`src/rtl/cmpxchg_ctrl_pkg.sv`:
```
`default_nettype none
// ============================================================================
//  Module      : cmpxchg_ctrl_pkg
//  Description : Shared execute-stage definitions for the CMPXCHG sequencer.
//                It holds the flag bit positions, the operand size encodings
//                and the controller state encoding.
//  Revision    : 1.0 - initial release
// ============================================================================
package cmpxchg_ctrl_pkg;

    // Flag vector bit positions
    localparam int CF_BIT = 0;
    localparam int PF_BIT = 1;
    localparam int AF_BIT = 2;
    localparam int ZF_BIT = 3;
    localparam int SF_BIT = 4;
    localparam int OF_BIT = 5;

    // Operand size encodings. Encoding 3 is illegal and is handled as 32-bit.
    localparam logic [1:0] SZ8  = 2'd0;
    localparam logic [1:0] SZ16 = 2'd1;
    localparam logic [1:0] SZ32 = 2'd2;

    // Controller states
    typedef enum logic [2:0] {
        ST_IDLE  = 3'd0,
        ST_CMP   = 3'd1,
        ST_RFWB  = 3'd2,
        ST_MEMWB = 3'd3,
        ST_RESP  = 3'd4
    } state_t;

endpackage : cmpxchg_ctrl_pkg
`default_nettype wire

```
`src/rtl/cmpxchg_ctrl_flagcalc.sv`:
```
`default_nettype none
// ============================================================================
//  Module      : cmpxchg_flagcalc
//  Description : Combinational CMP-style flag generator. It computes
//                d = a - b at the selected operand size and derives
//                CF/PF/AF/ZF/SF/OF. Bits above the operand size are ignored.
//  Ports       : a, b  [W-1:0] accumulator and destination operands
//                size  [1:0]   operand size (SZ8/SZ16/SZ32, 3 -> 32-bit)
//                flags [5:0]   {OF,SF,ZF,AF,PF,CF}
//  Revision    : 1.0 - initial release
// ============================================================================
module cmpxchg_flagcalc
    import cmpxchg_ctrl_pkg::*;
#(
    parameter int W = 32    // must be at least 32
) (
    input  logic [W-1:0] a,
    input  logic [W-1:0] b,
    input  logic [1:0]   size,
    output logic [5:0]   flags
);

    logic [31:0] w_mask;
    logic [31:0] w_a_m;
    logic [31:0] w_b_m;
    logic [31:0] w_d_m;
    logic        w_a_s;
    logic        w_b_s;
    logic        w_d_s;

    always_comb begin
        case (size)
            SZ8:     w_mask = 32'h0000_00FF;
            SZ16:    w_mask = 32'h0000_FFFF;
            default: w_mask = 32'hFFFF_FFFF;
        endcase

        w_a_m = a[31:0] & w_mask;
        w_b_m = b[31:0] & w_mask;
        // Masking the wrapped difference gives the size-width result.
        w_d_m = (w_a_m - w_b_m) & w_mask;

        case (size)
            SZ8: begin
                w_a_s = w_a_m[7];
                w_b_s = w_b_m[7];
                w_d_s = w_d_m[7];
            end
            SZ16: begin
                w_a_s = w_a_m[15];
                w_b_s = w_b_m[15];
                w_d_s = w_d_m[15];
            end
            default: begin
                w_a_s = w_a_m[31];
                w_b_s = w_b_m[31];
                w_d_s = w_d_m[31];
            end
        endcase

        flags         = '0;
        // Borrow out of the size MSB is the unsigned "a below b" condition.
        flags[CF_BIT] = (w_a_m < w_b_m);
        flags[PF_BIT] = ~(^w_d_m[7:0]);
        // Borrow from bit 3 is the unsigned compare of the low nibbles.
        flags[AF_BIT] = (w_a_m[3:0] < w_b_m[3:0]);
        flags[ZF_BIT] = (w_d_m == 32'd0);
        flags[SF_BIT] = w_d_s;
        flags[OF_BIT] = (w_a_s ^ w_b_s) & (w_a_s ^ w_d_s);
    end

    if (W > 32) begin : g_unused_hi
        logic w_unused_hi;
        assign w_unused_hi = ^{a[W-1:32], b[W-1:32]};
    end

endmodule : cmpxchg_flagcalc
`default_nettype wire

```
`src/rtl/cmpxchg_ctrl.sv`:
```
`default_nettype none
// ============================================================================
//  Module      : cmpxchg_ctrl
//  Description : Multi-cycle execute-stage sequencer for CMPXCHG. It latches
//                the operands, registers the CMP flags, issues writeback
//                through the register write port or the memory write port,
//                then holds a completion token until retire accepts it.
//  Ports       : clk, reset           clock, synchronous active-high reset
//                in_valid/in_ready    dispatch handshake (ready only in IDLE)
//                in_size, in_dest_mem operand size, memory destination flag
//                in_rm, in_r, in_eax  destination, source, accumulator
//                rf_wr_*              register write port
//                mem_req/mem_wdata    memory write request, held until mem_ack
//                flags_out/out_valid  completion token, out_ready to retire
//  Revision    : 1.0 - initial release
// ============================================================================
module cmpxchg_ctrl
    import cmpxchg_ctrl_pkg::*;
#(
    parameter int W       = 32,
    parameter int FLAGS_W = 6
) (
    input  logic               clk,
    input  logic               reset,
    // dispatch
    input  logic               in_valid,
    output logic               in_ready,
    input  logic [1:0]         in_size,
    input  logic               in_dest_mem,
    input  logic [W-1:0]       in_rm,
    input  logic [W-1:0]       in_r,
    input  logic [W-1:0]       in_eax,
    // register write port
    output logic               rf_wr_en,
    output logic               rf_wr_acc,
    output logic [1:0]         rf_wr_size,
    output logic [W-1:0]       rf_wr_data,
    // memory write port
    output logic               mem_req,
    output logic [W-1:0]       mem_wdata,
    input  logic               mem_ack,
    // retire
    output logic [FLAGS_W-1:0] flags_out,
    output logic               out_valid,
    input  logic               out_ready
);

    state_t             r_state;
    logic               r_in_ready;
    logic [1:0]         r_size;
    logic               r_dest_mem;
    logic [W-1:0]       r_rm;
    logic [W-1:0]       r_r;
    logic [W-1:0]       r_eax;
    logic               r_eq;
    logic [FLAGS_W-1:0] r_flags;
    logic               r_rf_wr_en;
    logic               r_rf_wr_acc;
    logic [W-1:0]       r_rf_wr_data;
    logic               r_mem_req;
    logic [W-1:0]       r_mem_wdata;
    logic               r_out_valid;

    logic [5:0]         w_flags;
    logic               w_zf;
    logic               w_mem_rf_wr;

    cmpxchg_flagcalc #(
        .W (W)
    ) u_flagcalc (
        .a     (r_eax),
        .b     (r_rm),
        .size  (r_size),
        .flags (w_flags)
    );

    assign w_zf = w_flags[ZF_BIT];

    // A failed compare on a memory destination also loads the accumulator.
    // That write is pulsed in the ack cycle itself, so it follows mem_ack
    // combinationally. Data and target were already registered in CMP.
    assign w_mem_rf_wr = (r_state == ST_MEMWB) & mem_ack & ~r_eq & ~reset;

    always_ff @(posedge clk) begin
        if (reset) begin
            r_state      <= ST_IDLE;
            r_in_ready   <= 1'b1;
            r_size       <= 2'd0;
            r_dest_mem   <= 1'b0;
            r_rm         <= '0;
            r_r          <= '0;
            r_eax        <= '0;
            r_eq         <= 1'b0;
            r_flags      <= '0;
            r_rf_wr_en   <= 1'b0;
            r_rf_wr_acc  <= 1'b0;
            r_rf_wr_data <= '0;
            r_mem_req    <= 1'b0;
            r_mem_wdata  <= '0;
            r_out_valid  <= 1'b0;
        end else begin
            case (r_state)
                ST_IDLE: begin
                    if (in_valid && r_in_ready) begin
                        r_size     <= in_size;
                        r_dest_mem <= in_dest_mem;
                        r_rm       <= in_rm;
                        r_r        <= in_r;
                        r_eax      <= in_eax;
                        r_in_ready <= 1'b0;
                        r_state    <= ST_CMP;
                    end
                end

                ST_CMP: begin
                    r_flags      <= w_flags[FLAGS_W-1:0];
                    r_eq         <= w_zf;
                    // On a match the source goes to the destination, otherwise
                    // the destination value goes to the accumulator.
                    r_rf_wr_acc  <= ~w_zf;
                    r_rf_wr_data <= w_zf ? r_r : r_rm;
                    if (r_dest_mem) begin
                        // The memory write always happens, even on a mismatch.
                        r_mem_req   <= 1'b1;
                        r_mem_wdata <= w_zf ? r_r : r_rm;
                        r_state     <= ST_MEMWB;
                    end else begin
                        r_rf_wr_en <= 1'b1;
                        r_state    <= ST_RFWB;
                    end
                end

                ST_RFWB: begin
                    r_rf_wr_en  <= 1'b0;
                    r_out_valid <= 1'b1;
                    r_state     <= ST_RESP;
                end

                ST_MEMWB: begin
                    if (mem_ack) begin
                        r_mem_req   <= 1'b0;
                        r_out_valid <= 1'b1;
                        r_state     <= ST_RESP;
                    end
                end

                ST_RESP: begin
                    if (out_ready) begin
                        r_out_valid <= 1'b0;
                        r_in_ready  <= 1'b1;
                        r_state     <= ST_IDLE;
                    end
                end

                default: begin
                    r_rf_wr_en  <= 1'b0;
                    r_mem_req   <= 1'b0;
                    r_out_valid <= 1'b0;
                    r_in_ready  <= 1'b1;
                    r_state     <= ST_IDLE;
                end
            endcase
        end
    end

    assign in_ready   = r_in_ready;
    assign rf_wr_en   = r_rf_wr_en | w_mem_rf_wr;
    assign rf_wr_acc  = r_rf_wr_acc;
    assign rf_wr_size = r_size;
    assign rf_wr_data = r_rf_wr_data;
    // An abandoned request is withdrawn in the reset cycle itself.
    assign mem_req    = r_mem_req & ~reset;
    assign mem_wdata  = r_mem_wdata;
    assign flags_out  = r_flags;
    assign out_valid  = r_out_valid;

endmodule : cmpxchg_ctrl
`default_nettype wire

```
`config.mk`:
```
export PLATFORM = ihp-sg13g2
export DESIGN_NAME = cmpxchg_ctrl
export DESIGN_NICKNAME = d
export VERILOG_FILES = /design/src/rtl/cmpxchg_ctrl_pkg.sv /design/src/rtl/cmpxchg_ctrl_flagcalc.sv /design/src/rtl/cmpxchg_ctrl.sv
export SDC_FILE = /design/constraint.sdc
export NUM_CORES = 1
export LEC_CHECK = 0
export BUFFER_PORTS_ARGS = -buffer_cell sg13g2_buf_2
export CORE_MARGIN = 25
export CORE_UTILIZATION = 30
export DETAILED_ROUTE_END_ITERATION = 8
export GPL_ROUTABILITY_DRIVEN = 0
export GPL_TIMING_DRIVEN = 0
export SYNTH_ARGS = -nofsm -noshare
export SYNTH_HDL_FRONTEND = slang
export SYNTH_SLANG_ARGS = --single-unit
export TNS_END_PERCENT = 50
```
`constraint.sdc`:
```
create_clock -name clk -period 2.43 [get_ports clk]
set_input_delay 0.486 -clock clk [delete_from_list [all_inputs] [get_ports clk]]
set_output_delay 0.486 -clock clk [all_outputs]
set_load 0.01 [all_outputs]
```
=== Yosys cells after proc, flatten, opt, wreduce, memory -nomap -nowiden ===
Cells that the tools add are included.

* $add $sub $neg: 1
* $lt $le $gt $ge: 2
* Equal/unequal tests: 10
* Multiplexer cells: 21
* Bitwise logic cells: 19
* Reductions and logical operators: 16

{| class="wikitable"
|+ Operators with widths
! kind !! number
|-
| 32-bit bitwise AND || 3
|-
| 32-bit one-hot mux with 2 select lines || 1
|-
| 32-bit zero test || 1
|-
| 32-bit < comparator || 1
|-
| 32-bit 2-to-1 mux || 1
|-
| 32-bit subtractor || 1
|-
| 3-bit one-hot mux with 5 select lines || 1
|-
| 3-bit AND reduction || 4
|-
| 2-bit inequality test, second input constant || 5
|-
| 3-bit 2-to-1 mux || 3
|-
| 3-bit OR reduction || 3
|-
| 1-bit 2-to-1 mux || 8
|-
| 1-bit inverter || 8
|-
| 1-bit one-hot mux with 2 select lines || 4
|-
| 8-bit XOR reduction || 1
|-
| 3-bit by 2-bit == test with 1-bit output, second input constant || 2
|-
| 1-bit one-hot mux with 3 select lines || 2
|-
| 2-bit AND reduction || 3
|-
| 1-bit bitwise AND || 5
|-
| 4-bit < comparator || 1
|-
| 1-bit one-hot mux with 4 select lines || 1
|-
| 3-bit by 1-bit == test with 1-bit output, second input constant || 1
|-
| 3-bit == test, second input constant || 1
|-
| 3-bit zero test || 1
|-
| 6 further kinds || 7
|}

* Flip-flop bits (word level): 178
* Output and inout port bits: 77
* Logic and storage cells: 84

=== Depth between registers and ports, before layout ===
Gate-level depths: netlist of the first run.

* Word-level depth: 8
* Depth in mapped cells: 18

=== Hierarchy ===
Synthesis of the first run repeated with hierarchy kept, for this count alone.

* Cell total of the unflattened synthesis: 1273
* Area total of the unflattened synthesis: 20446.1 µm²

{| class="wikitable"
|+ By module, submodules not included
! module !! times used !! cells each !! area an instance (µm²)
|-
| cmpxchg_ctrl || 1 || 841 || 16117.3
|-
| cmpxchg_flagcalc || 1 || 432 || 4328.8
|}

=== Worst setup path after synthesis of the first run ===
No wires, ideal clock.

* Kind: flip-flop to flip-flop
* Start point: register r_size[0], in the netlist rf_wr_size[0]
* End point: register r_rf_wr_data[23], in the netlist rf_wr_data[23]
* Setup time: 0.138 ns
* Arrival time: 2.256 ns
* Data required time: 2.292 ns
* Slack: 0.036 ns
* Cell stages (with the launch flop): 17
* Period minus slack after synthesis: 2.394 ns
* Cells stage by stage: dfrbpq_1 buf_2 nor2b_1 a22oi_1 and3_1 a221oi_1 nand4_1 or4_1 nor4_2 nand4_1 or3_1 or4_1 buf_4 a21o_2 buf_8 buf_16 a221oi_1

* Longest elaborated chain between the ends: 7
* Elaborated cells on any way between the ends: 9

{| class="wikitable"
|+ Ends and longest elaborated chain
! item !! line !! source
|-
| start: declaration || cmpxchg_ctrl.sv:50 || <nowiki>logic [1:0] r_size;</nowiki>
|-
| start signal: assignment || cmpxchg_ctrl.sv:105 || <nowiki>r_size <= in_size;</nowiki>
|-
| 2-bit by 1-bit == test with 1-bit output / 2-bit zero test (equally long branches) || cmpxchg_ctrl_flagcalc.sv:32 || <nowiki>case (size)</nowiki>
|-
| 32-bit one-hot mux with 2 select lines (*) || cmpxchg_ctrl_flagcalc.sv:32 ||
|-
| 32-bit bitwise AND (on tied branches) || cmpxchg_ctrl_flagcalc.sv:38, cmpxchg_ctrl_flagcalc.sv:39 ||
|-
| 32-bit subtractor || cmpxchg_ctrl_flagcalc.sv:41 || <nowiki>w_d_m = (w_a_m - w_b_m) & w_mask;</nowiki>
|-
| 32-bit bitwise AND (*) || cmpxchg_ctrl_flagcalc.sv:41 ||
|-
| 32-bit zero test (*) || cmpxchg_ctrl_flagcalc.sv:67 || <nowiki>flags[ZF_BIT] = (w_d_m == 32'd0);</nowiki>
|-
| 32-bit 2-to-1 mux (*) || cmpxchg_ctrl.sv:121 || <nowiki>r_rf_wr_data <= w_zf ? r_r : r_rm;</nowiki>
|-
| end signal: assignment || cmpxchg_ctrl.sv:121 ||
|-
| end: declaration || cmpxchg_ctrl.sv:59 || <nowiki>logic [W-1:0] r_rf_wr_data;</nowiki>
|}

Every way passes the cells marked *; elsewhere a longest branch is shown, timed or not.
A chain may end at the register's enable or synchronous reset.

=== Worst setup path in the final report of the first run ===
* Start point: register r_size[1], in the netlist rf_wr_size[1]
* End point: register r_rf_wr_data[8], in the netlist rf_wr_data[8]

The elaborated chain is that of the path after synthesis.

==> out/qor.txt, run 1 <==
status: finished with violations
failing checks: fanout limit, setup timing
GRT Util Overall: 8.460%
max-fanout violation count: 1
CTS tree: done
area of the core: 0.07278 mm2
1st-iter DRT viols: 925
Root Driver: buf_8
Mapped Area: 0.02218 mm2
Final min period: 2.887 ns
antenna diode count: 0
worst slew pin tran: 0.3823 ns
pwr dens: 516.4 mW/mm2
Layout Skew: 0.02631 ns
RSZ-0062 raised after global routing: yes
die span in y: 321.9 um
pin count of the biggest net entering global routing: 17
Reg2Reg Depth: 22
share of layout cells above drive strength 1: 19.51%
main flop type after synthesis: dfrbpq_1
TritonCTS buffer count: 49
Sinks on Clock Net: 177
vias in the first global route: 12,770
HPWL Detailed: 55,480 um
flop-to-flop setup slack: -0.46 ns
relative slew slack: 84.75%
Hold WC Path Type: input pin to flip-flop
total power: 0.01493 W
setup TNS: -23.68 ns
crit path max fanout: 8
Worst Setup End Kind: flip-flop
Hold Crit Depth: 3
combinational group share of total power: 44.9%
Net Sw Power: 0.004907 W
Fmax achieved: 0.3464 GHz
Starting Density: 30.47%
Final setup viols: 67
clock latency on the worst-skew pair: 0.39 ns
CP arrival: 3.14 ns
Hold-fix buffers, CTS: 0
mean post-synth cell area: 14.29 um2
worst hold start: in_rm[28]
global-route wire length before repair: 98,580 um
# IOs: 181
DRT Wirelength: 68,540 um
Area Overhead vs Synth: 30.40%
FF-to-FF Start: rf_wr_size[1]$_SDFFE_PP0P_
final count of pins violating max slew: 0
sequential share of the synthesized area: 39.10%
Yosys reg bits: 177
Final Hold Violating Endpoints: 0
Hold Path Sink: r_rm[28]$_SDFFE_PP0P_
initial antenna violation count: 0
leakage power: 2915 nW
Remaining DRCs: 0
Vias: 12,990
Non-Filler Instances: 2,137
die area: 0.1036 mm2
Clock Power Share: 20.2%
worst r2r dst: rf_wr_data[8]$_SDFFE_PP0P_
clock buffer depth: 3
Nets: 2,228
period utilization: 118.8%
Reg power frac: 34.9%
vias per cell: 6.079
clk slew on worst S/H paths: 0.03 ns
area leader, netlist: dfrbpq_1
tapcell count: 0
die width: 321.9 um
Cell variety after synth: 44
cell row count: 71
Commonest cells post-synth: nand2_1, dfrbpq_1, a21oi_1
final setup margin: -0.4567 ns
area share of the largest cell type after synthesis: 39.10%
Antenna Nets Post-Route: 0
count leader, synth: nand2_1
GRT Residual Overflow: 0
Detailed Routing Iterations Pass 1: 7
Port Buffers: 179
Int Pwr: 0.01002 W
placed insts: 1,994
max_cap viols: 0
critical path required time: 2.68 ns
CTS H-Tree Depth: 5
CP Class: flip-flop to flip-flop
Sw Share: 32.85%
Area contributors post-synth: dfrbpq_1, nand2_1, a21oi_1, a221oi_1, nor2_1
Max VDD drop: 22,300 uV
post-DR wirelength/cell: 32.07 um
YS warnings: 1
post-synthesis cell count: 1,552
CP Launch Type: flip-flop
flip-flops by register name, summed over array words and instances (netlist names):
name,cells
mem_wdata,32
r_eax,32
r_r,32
r_rm,32
rf_wr_data,32
flags_out,6
r_state,3
rf_wr_size,2
in_ready,1
out_valid,1
r_dest_mem,1
r_mem_req,1
r_rf_wr_en,1
rf_wr_acc,1
kinds of logic after synthesis:
logic type,share of synthesized area (%)
AO/OA/AOI/OAI,17.18
AND/OR/NAND/NOR,29.46
multiplexers,0.8345
XOR/XNOR,2.814
flip-flops,39.10
buffers and inverters,10.58
other,0.03273
per-layer routing:
| layer | up-vias | routed length (um) | GRT usage, % |
|---|---|---|---|
| Metal1 | 6464 | - | - |
| Metal5 | - | 63 | 0 |
| Metal2 | 5934 | 34700 | 21.11 |
| Metal4 | 9 | 4013 | 0.4153 |
| Metal3 | 584 | 29760 | 13.15 |
placed cells by master, fill, tap and decap left out, drive strengths merged, types with 5 or more instances in the layout:
cell	n
a221oi	85
tiehi	177
xnor2	31
or3	69
nor3	84
mux2	10
nand3b	6
dfrbpq	177
nor2	128
a22oi	11
o21ai	63
nand2b	46
nor2b	40
and3	11
nand4	18
buf	539
xor2	12
a21o	31
or4	5
and2	16
a21oi	163
or2	16
nand3	22
nor4	15
nand2	258
inv	101
power by group through the flow:
stage / Combinational, W / Sequential (W) / Clock (W)
finish: 0.00670 / 0.00522 / 0.00301
global route: 0.00726 / 0.00527 / 0.00318
CTS: 0.00639 / 0.00521 / 0.00303
detailed placement: 0.00552 / 0.00525 / 0
global placement: 0.00521 / 0.00523 / 0
floorplan: 0.00367 / 0.00520 / 0
what timing repair did:
action	4_1_cts	5_1_grt
pin swaps	61	36
gates resized for setup	105	33
setup endpoints to repair	69	69
setup buffers	51	28
cell type report:
class	instances	area (um2)
Buffer	144	1974
Clock buffer	49	1504
Clock inverter	15	81.65
Fill cell	4610	43860
Inverter	86	471.7
Multi-Input combinational cell	1143	11240
Sequential cell	177	8680
Tie cell	177	1285
Timing Repair Buffer	346	3687
metrics by stage:
stage / cell area, um2 / hold WS, ns / util [%] / setup WS [ns]
after floorplan: 23450 / 0.2623 / - / 0.03555
after global placement: 25080 / 0.2762 / 34.46 / -0.4149
after detailed placement: 25710 / 0.2856 / 35.32 / -1.326
after CTS: 28450 / 0.2395 / 39.09 / -0.3622
after global routing: 28920 / 0.2059 / 39.73 / -0.5718
final: 28920 / 0.2765 / 39.73 / -0.4567
worst max-delay path by stage:
| stage | slack [ns] | to | start |
|---|---|---|---|
| 2_1_floorplan | 0.04 | rf_wr_data[23]$_SDFFE_PP0P_ | rf_wr_size[0]$_SDFFE_PP0P_ |
| 3_3_place_gp | -0.41 | rf_wr_data[29]$_SDFFE_PP0P_ | rf_wr_size[0]$_SDFFE_PP0P_ |
| 3_5_place_dp | -1.33 | mem_wdata[28]$_SDFFE_PP0P_ | rf_wr_size[1]$_SDFFE_PP0P_ |
| 4_1_cts | -0.36 | rf_wr_data[4]$_SDFFE_PP0P_ | rf_wr_size[1]$_SDFFE_PP0P_ |
| 5_1_grt | -0.57 | rf_wr_data[4]$_SDFFE_PP0P_ | r_rm[1]$_SDFFE_PP0P_ |
| 6_report | -0.46 | rf_wr_data[8]$_SDFFE_PP0P_ | rf_wr_size[1]$_SDFFE_PP0P_ |
worst max-delay path: stages (launching register included):
cell and delay [ns]:
dfrbpq_2 0.19, buf_8 0.08, buf_16 0.07, or2_1 0.09
buf_8 0.09, buf_4 0.10, nand4_1 0.12, nand4_1 0.09
a21o_1 0.17, nand2_1 0.10, o21ai_1 0.19, buf_1 0.14
a21oi_1 0.08, xnor2_1 0.10, nand4_1 0.14, or4_1 0.28
buf_8 0.11, a21o_2 0.13, buf_8 0.10, buf_16 0.08
buf_1 0.08, buf_8 0.08, a221oi_1 0.15
(Power assumes the default switching activity.)
==> run 2: changes to the inputs <==
Settings changed: SETUP_SLACK_MARGIN set to 0.2.
==> run 2 against run 1 <==
  * The flow still finishes with violations (fanout limit, setup timing)
  * Non-clock buffer count increased by 10
  * Clock-buffer cell count increased by 1
  * Sequential power about the same
  * Power decreased by 0.99%
  * Critical endpoint is now rf_wr_data[30]$_SDFFE_PP0P_
  * Highest routed layer unchanged
==> out/qor.txt, run 2 (same netlist as run 1, synthesis figures left out) <==
Vias: 13,070
total power: 0.01479 W
1st-iter DRT viols: 888
Detailed Routing Iterations Pass 1: 5
GRT Residual Overflow: 0
final instance area: 0.02892 mm2
Sinks on Clock Net: 177
crit path max fanout: 8
Antenna Nets Post-Route: 0
placed insts: 1,994
worst hold start: in_eax[27]
Multi-input gate area: 0.01126 mm2
Post-DP Area: 0.02578 mm2
HPWL Detailed: 56,020 um
# IOs: 181
Max VDD drop: 12,510 uV
CP Launch Type: flip-flop
antenna diode count: 0
RSZ-0062 raised after global routing: yes
DRT Wirelength: 68,730 um
Port Buffers: 179
share of layout cells above drive strength 1: 19.79%
Root Driver: buf_8
Worst Setup End Kind: flip-flop
cell row count: 71
global-route wire length before repair: 98,330 um
clock latency on the worst-skew pair: 0.39 ns
post-DR wirelength/cell: 32.00 um
max_cap viols: 0
die span in y: 321.9 um
setup TNS: -24.06 ns
vias per cell: 6.085
Nets: 2,238
failing checks: fanout limit, setup timing
Layout Skew: 0.02149 ns
Hold-fix buffers, CTS: 0
TritonCTS buffer count: 49
max-fanout violation count: 1
worst slew pin tran: 0.3489 ns
GRT Util Overall: 8.447%
filler cell count: 4,645
pwr dens: 511.3 mW/mm2
Final Hold Violating Endpoints: 0
Non-Filler Instances: 2,148
vias in the first global route: 12,880
Hold WC Path Type: input pin to flip-flop
FF-to-FF Start: r_rm[0]$_SDFFE_PP0P_
Remaining DRCs: 0
final setup margin: -0.4513 ns
die area: 0.1036 mm2
clock buffer depth: 3
Starting Density: 30.47%
die width: 321.9 um
most frequent cells in the layout: nand2_1, buf_2, buf_1
Area Overhead vs Synth: 30.39%
leakage power: 2907 nW
pin count of the biggest net entering global routing: 17
CP Class: flip-flop to flip-flop
CTS tree: done
Final min period: 2.881 ns
area of the core: 0.07278 mm2
initial antenna violation count: 0
period utilization: 118.6%
tapcell count: 0
Setup crit start: r_rm[0]$_SDFFE_PP0P_
CP arrival: 3.10 ns
most common cell after layout, fill and taps aside: nand2_1
clk slew on worst S/H paths: 0.03 ns
status: finished with violations
critical path required time: 2.65 ns
relative slew slack: 86.08%
dpl ws: -1.282 ns
CTS H-Tree Depth: 5
Fmax achieved: 0.3471 GHz
flip-flop and latch area: 0.008680 mm2
final count of pins violating max slew: 0
Final setup viols: 67
[run 2: cell types whose count changed in the layout (fill, tap and decap cells not counted), moves of 2 or more]
cell	before	now
a21o_1	30	28
a21o_2	1	3
buf_1	193	203
buf_2	205	212
buf_4	13	15
buf_8	96	88
[run 2: area by class of cell]
| class | count | share of cell area [%] |
|---|---|---|
| clock inverters | 15 | 0.2823 |
| clock buffers | 50 | 5.227 |
| repair buffers | 355 | 12.40 |
| multi-input cells | 1143 | 38.93 |
| tie cells | 177 | 4.442 |
| inverters | 86 | 1.638 |
| plain buffers | 145 | 7.065 |
| flip-flops and latches | 177 | 30.02 |
[run 2: worst max-delay path, stage by stage, from the launching register on]
cell and delay, ns:
dfrbpq_2 0.20, nor2b_2 0.16, a221oi_1 0.10, buf_4 0.11, buf_1 0.07, o21ai_1 0.11, buf_4 0.14, nand3_1 0.18
a21oi_1 0.13, nor4_2 0.07, or4_2 0.25, o21ai_1 0.15, nand4_1 0.11, or4_1 0.27, buf_8 0.10, a21o_2 0.13
buf_8 0.10, buf_16 0.08, buf_16 0.07, a221oi_1 0.20
[run 2: path summary, 6_finish.rpt]
path	depth (start not counted)	slack [ns]	end
setup / recovery	19	-0.45	rf_wr_data[30]$_SDFFE_PP0P_
hold / removal	3	0.28	r_eax[27]$_SDFFE_PP0P_
setup reg to reg	19	-0.45	rf_wr_data[30]$_SDFFE_PP0P_
hold reg to reg	2	0.29	out_valid$_SDFFE_PP0P_
[run 2: power breakdown]
part	internal (W)	switching, W
Combinational	0.00302	0.00351
Sequential	0.00489	0.000333
Clock	0.00198	0.00105
[run 2: what timing repair did]
item / 4_1_cts / 5_1_grt
setup endpoints to repair: 69 / 78
gates cloned: 0 / 0
resized for setup: 92 / 44
pin swaps: 45 / 73
setup buffers: 54 / 33
[run 2: routing by layer]
| layer | GRT usage, % | wire length [um] |
|---|---|---|
| Metal5 | 0 | 101 |
| Metal4 | 0.8800 | 4646 |
| Metal3 | 13.19 | 29840 |
| Metal2 | 20.54 | 34140 |
[run 2: metrics by stage]
| step | hold slack (ns) | utilization [%] |
|---|---|---|
| after floorplan | 0.2623 | - |
| after global placement | 0.2796 | 34.55 |
| after global routing | 0.2348 | 39.73 |
| after CTS | 0.2398 | 38.94 |
| after detailed placement | 0.2814 | 35.42 |
| final | 0.2824 | 39.73 |
==> run 3: changes to the inputs <==
Settings changed: CORE_UTILIZATION 30 to 40, CTS_BUF_LIST set to sg13g2_buf_16.
==> run 3 against run 2 <==
  * The flow still finishes with violations (fanout limit, setup timing)
  * Die area fell by 21%
  * Power up 6.8%
  * Final cell count is 0.98% lower
  * First-iteration DRC count increased by 2.4%
  * Largest cell class unchanged
  * Via count is 1.9% lower
  * Sequential power hardly changed
  * Global-route usage grew 1.7 points
  * Critical endpoint is now rf_wr_data[31]$_SDFFE_PP0P_
  * Flip-flop and latch count unchanged
==> out/qor.txt, run 3 (same netlist as run 1, synthesis figures left out) <==
DRT Wirelength: 64,740 um
final instance area: 0.02948 mm2
Final min period: 2.907 ns
Root Driver: buf_16
most frequent cells in the layout: nand2_1, buf_2, buf_1
Final setup viols: 67
Post-DP Area: 0.02580 mm2
post-DR wirelength/cell: 30.44 um
# IOs: 181
pin count of the biggest net entering global routing: 17
Nets: 2,217
Hold WC Path Type: flip-flop to flip-flop
Worst Setup End Kind: flip-flop
clk slew on worst S/H paths: 0.02 ns
dpl ws: -1.347 ns
Final Hold Violating Endpoints: 0
CTS tree: done
Hold Crit Depth: 2
clock latency on the worst-skew pair: 0.29 ns
Net Sw Power: 0.004994 W
Int Pwr: 0.01080 W
pwr dens: 535.9 mW/mm2
Reg power frac: 33.2%
final core occ: 54.47%
leakage power: 1748 nW
cell row count: 61
Fmax achieved: 0.3440 GHz
period utilization: 119.6%
HPWL Detailed: 51,990 um
final count of pins violating max slew: 0
tapcell count: 0
Remaining DRCs: 0
final setup margin: -0.4767 ns
GRT Util Overall: 10.17%
GRT Residual Overflow: 0
Metal3 Wirelength: 28,060 um
relative slew slack: 85.47%
global-route wire length before repair: 93,760 um
Starting Density: 40.98%
1st-iter DRT viols: 909
Max VDD drop: 10,540 uV
die width: 285.5 um
die span in y: 285.5 um
critical path required time: 2.57 ns
TritonCTS buffer count: 49
share of layout cells above drive strength 1: 19.79%
RSZ-0062 raised after global routing: yes
initial antenna violation count: 0
Reg2Reg Depth: 23
die area: 0.08149 mm2
CP arrival: 3.05 ns
Port Buffers: 179
status: finished with violations
Layout Skew: 0.007665 ns
vias per cell: 6.025
Metal4 WL: 4151 um
Area Overhead vs Synth: 32.92%
Clock Power Share: 26.1%
vias in the first global route: 12,500
CP Launch Type: flip-flop
filler cell count: 3,028
antenna diode count: 0
worst slew pin tran: 0.3643 ns
crit path max fanout: 8
clock buffer depth: 3
Detailed Routing Iterations Pass 1: 5
Vias: 12,820
Antenna Nets Post-Route: 0
flop-to-flop setup slack: -0.48 ns
area of the core: 0.05412 mm2
CTS H-Tree Depth: 5
max-fanout violation count: 1
most common cell after layout, fill and taps aside: nand2_1
total power: 0.01580 W
combinational group share of total power: 40.7%
max_cap viols: 0
CP Class: flip-flop to flip-flop
Sw Share: 31.61%
Sinks on Clock Net: 177
failing checks: fanout limit, setup timing
DRT Metal2 WL: 32,500 um
Fin Hold WS: 0.2862 ns
[run 3: power by group through the flow]
stage / Clock (W) / Sequential, W / Combinational [W]
after floorplan: 0 / 0.00520 / 0.00370
after global placement: 0 / 0.00525 / 0.00520
after detailed placement: 0 / 0.00527 / 0.00551
after CTS: 0.00414 / 0.00524 / 0.00619
after global routing: 0.00429 / 0.00530 / 0.00695
final: 0.00412 / 0.00524 / 0.00643
[run 3: worst max-delay path, cell delays in order (launching register included)]
cell and delay, ns:
dfrbpq_2 0.19, buf_8 0.08, buf_16 0.07, or2_1 0.10, buf_8 0.09, buf_4 0.11
a21o_1 0.11, nand3_1 0.09, buf_4 0.11, nand3_1 0.06, buf_1 0.08, and3_1 0.12
nor4_2 0.06, or4_2 0.28, o21ai_1 0.16, nand4_1 0.12, or4_1 0.26, buf_8 0.10
a21o_2 0.13, buf_8 0.09, buf_16 0.08, buf_16 0.07, buf_1 0.07, a221oi_1 0.14
[run 3: area by class of cell]
class / count / area (um2) / area share (%)
Buffer: 145 / 2003 / 6.795
Clock buffer: 49 / 2223 / 7.540
Clock inverter: 16 / 87.09 / 0.2954
Inverter: 86 / 473.6 / 1.606
Multi-Input combinational cell: 1143 / 11250 / 38.16
Sequential cell: 177 / 8678 / 29.44
Tie cell: 177 / 1285 / 4.358
Timing Repair Buffer: 334 / 3480 / 11.81
[run 3: path summary, 6_finish.rpt]
kind | start | to
min reg2reg | out_valid$_SDFFE_PP0P_ | out_valid$_SDFFE_PP0P_
min | out_valid$_SDFFE_PP0P_ | out_valid$_SDFFE_PP0P_
max | rf_wr_size[1]$_SDFFE_PP0P_ | rf_wr_data[31]$_SDFFE_PP0P_
max reg2reg | rf_wr_size[1]$_SDFFE_PP0P_ | rf_wr_data[31]$_SDFFE_PP0P_
[run 3: per-stage QoR]
step / TNS, ns / std cells
after floorplan: 0 / 1728
after global placement: -24.29 / 1907
after detailed placement: -82.47 / 1996
after CTS: -21.49 / 2109
after global routing: -32.96 / 2127
final: -25.76 / 2127
[run 3: repair_timing]
action,CTS,global route
endpoints found under the hold margin,0,0
endpoints found under the setup margin,70,77
hold buffers,0,0
setup buffers,48,18
gates resized for setup,114,15
pin swaps,54,30
[run 3: layer usage]
layer / share of wire, % / vias up / track usage [%]
Metal4: 6.4 / 5 / 0.6998
Metal2: 50 / 5906 / 25.23
Metal1: - / 6441 / -
Metal5: 0.054 / - / 0.004228
Metal3: 43 / 464 / 15.75
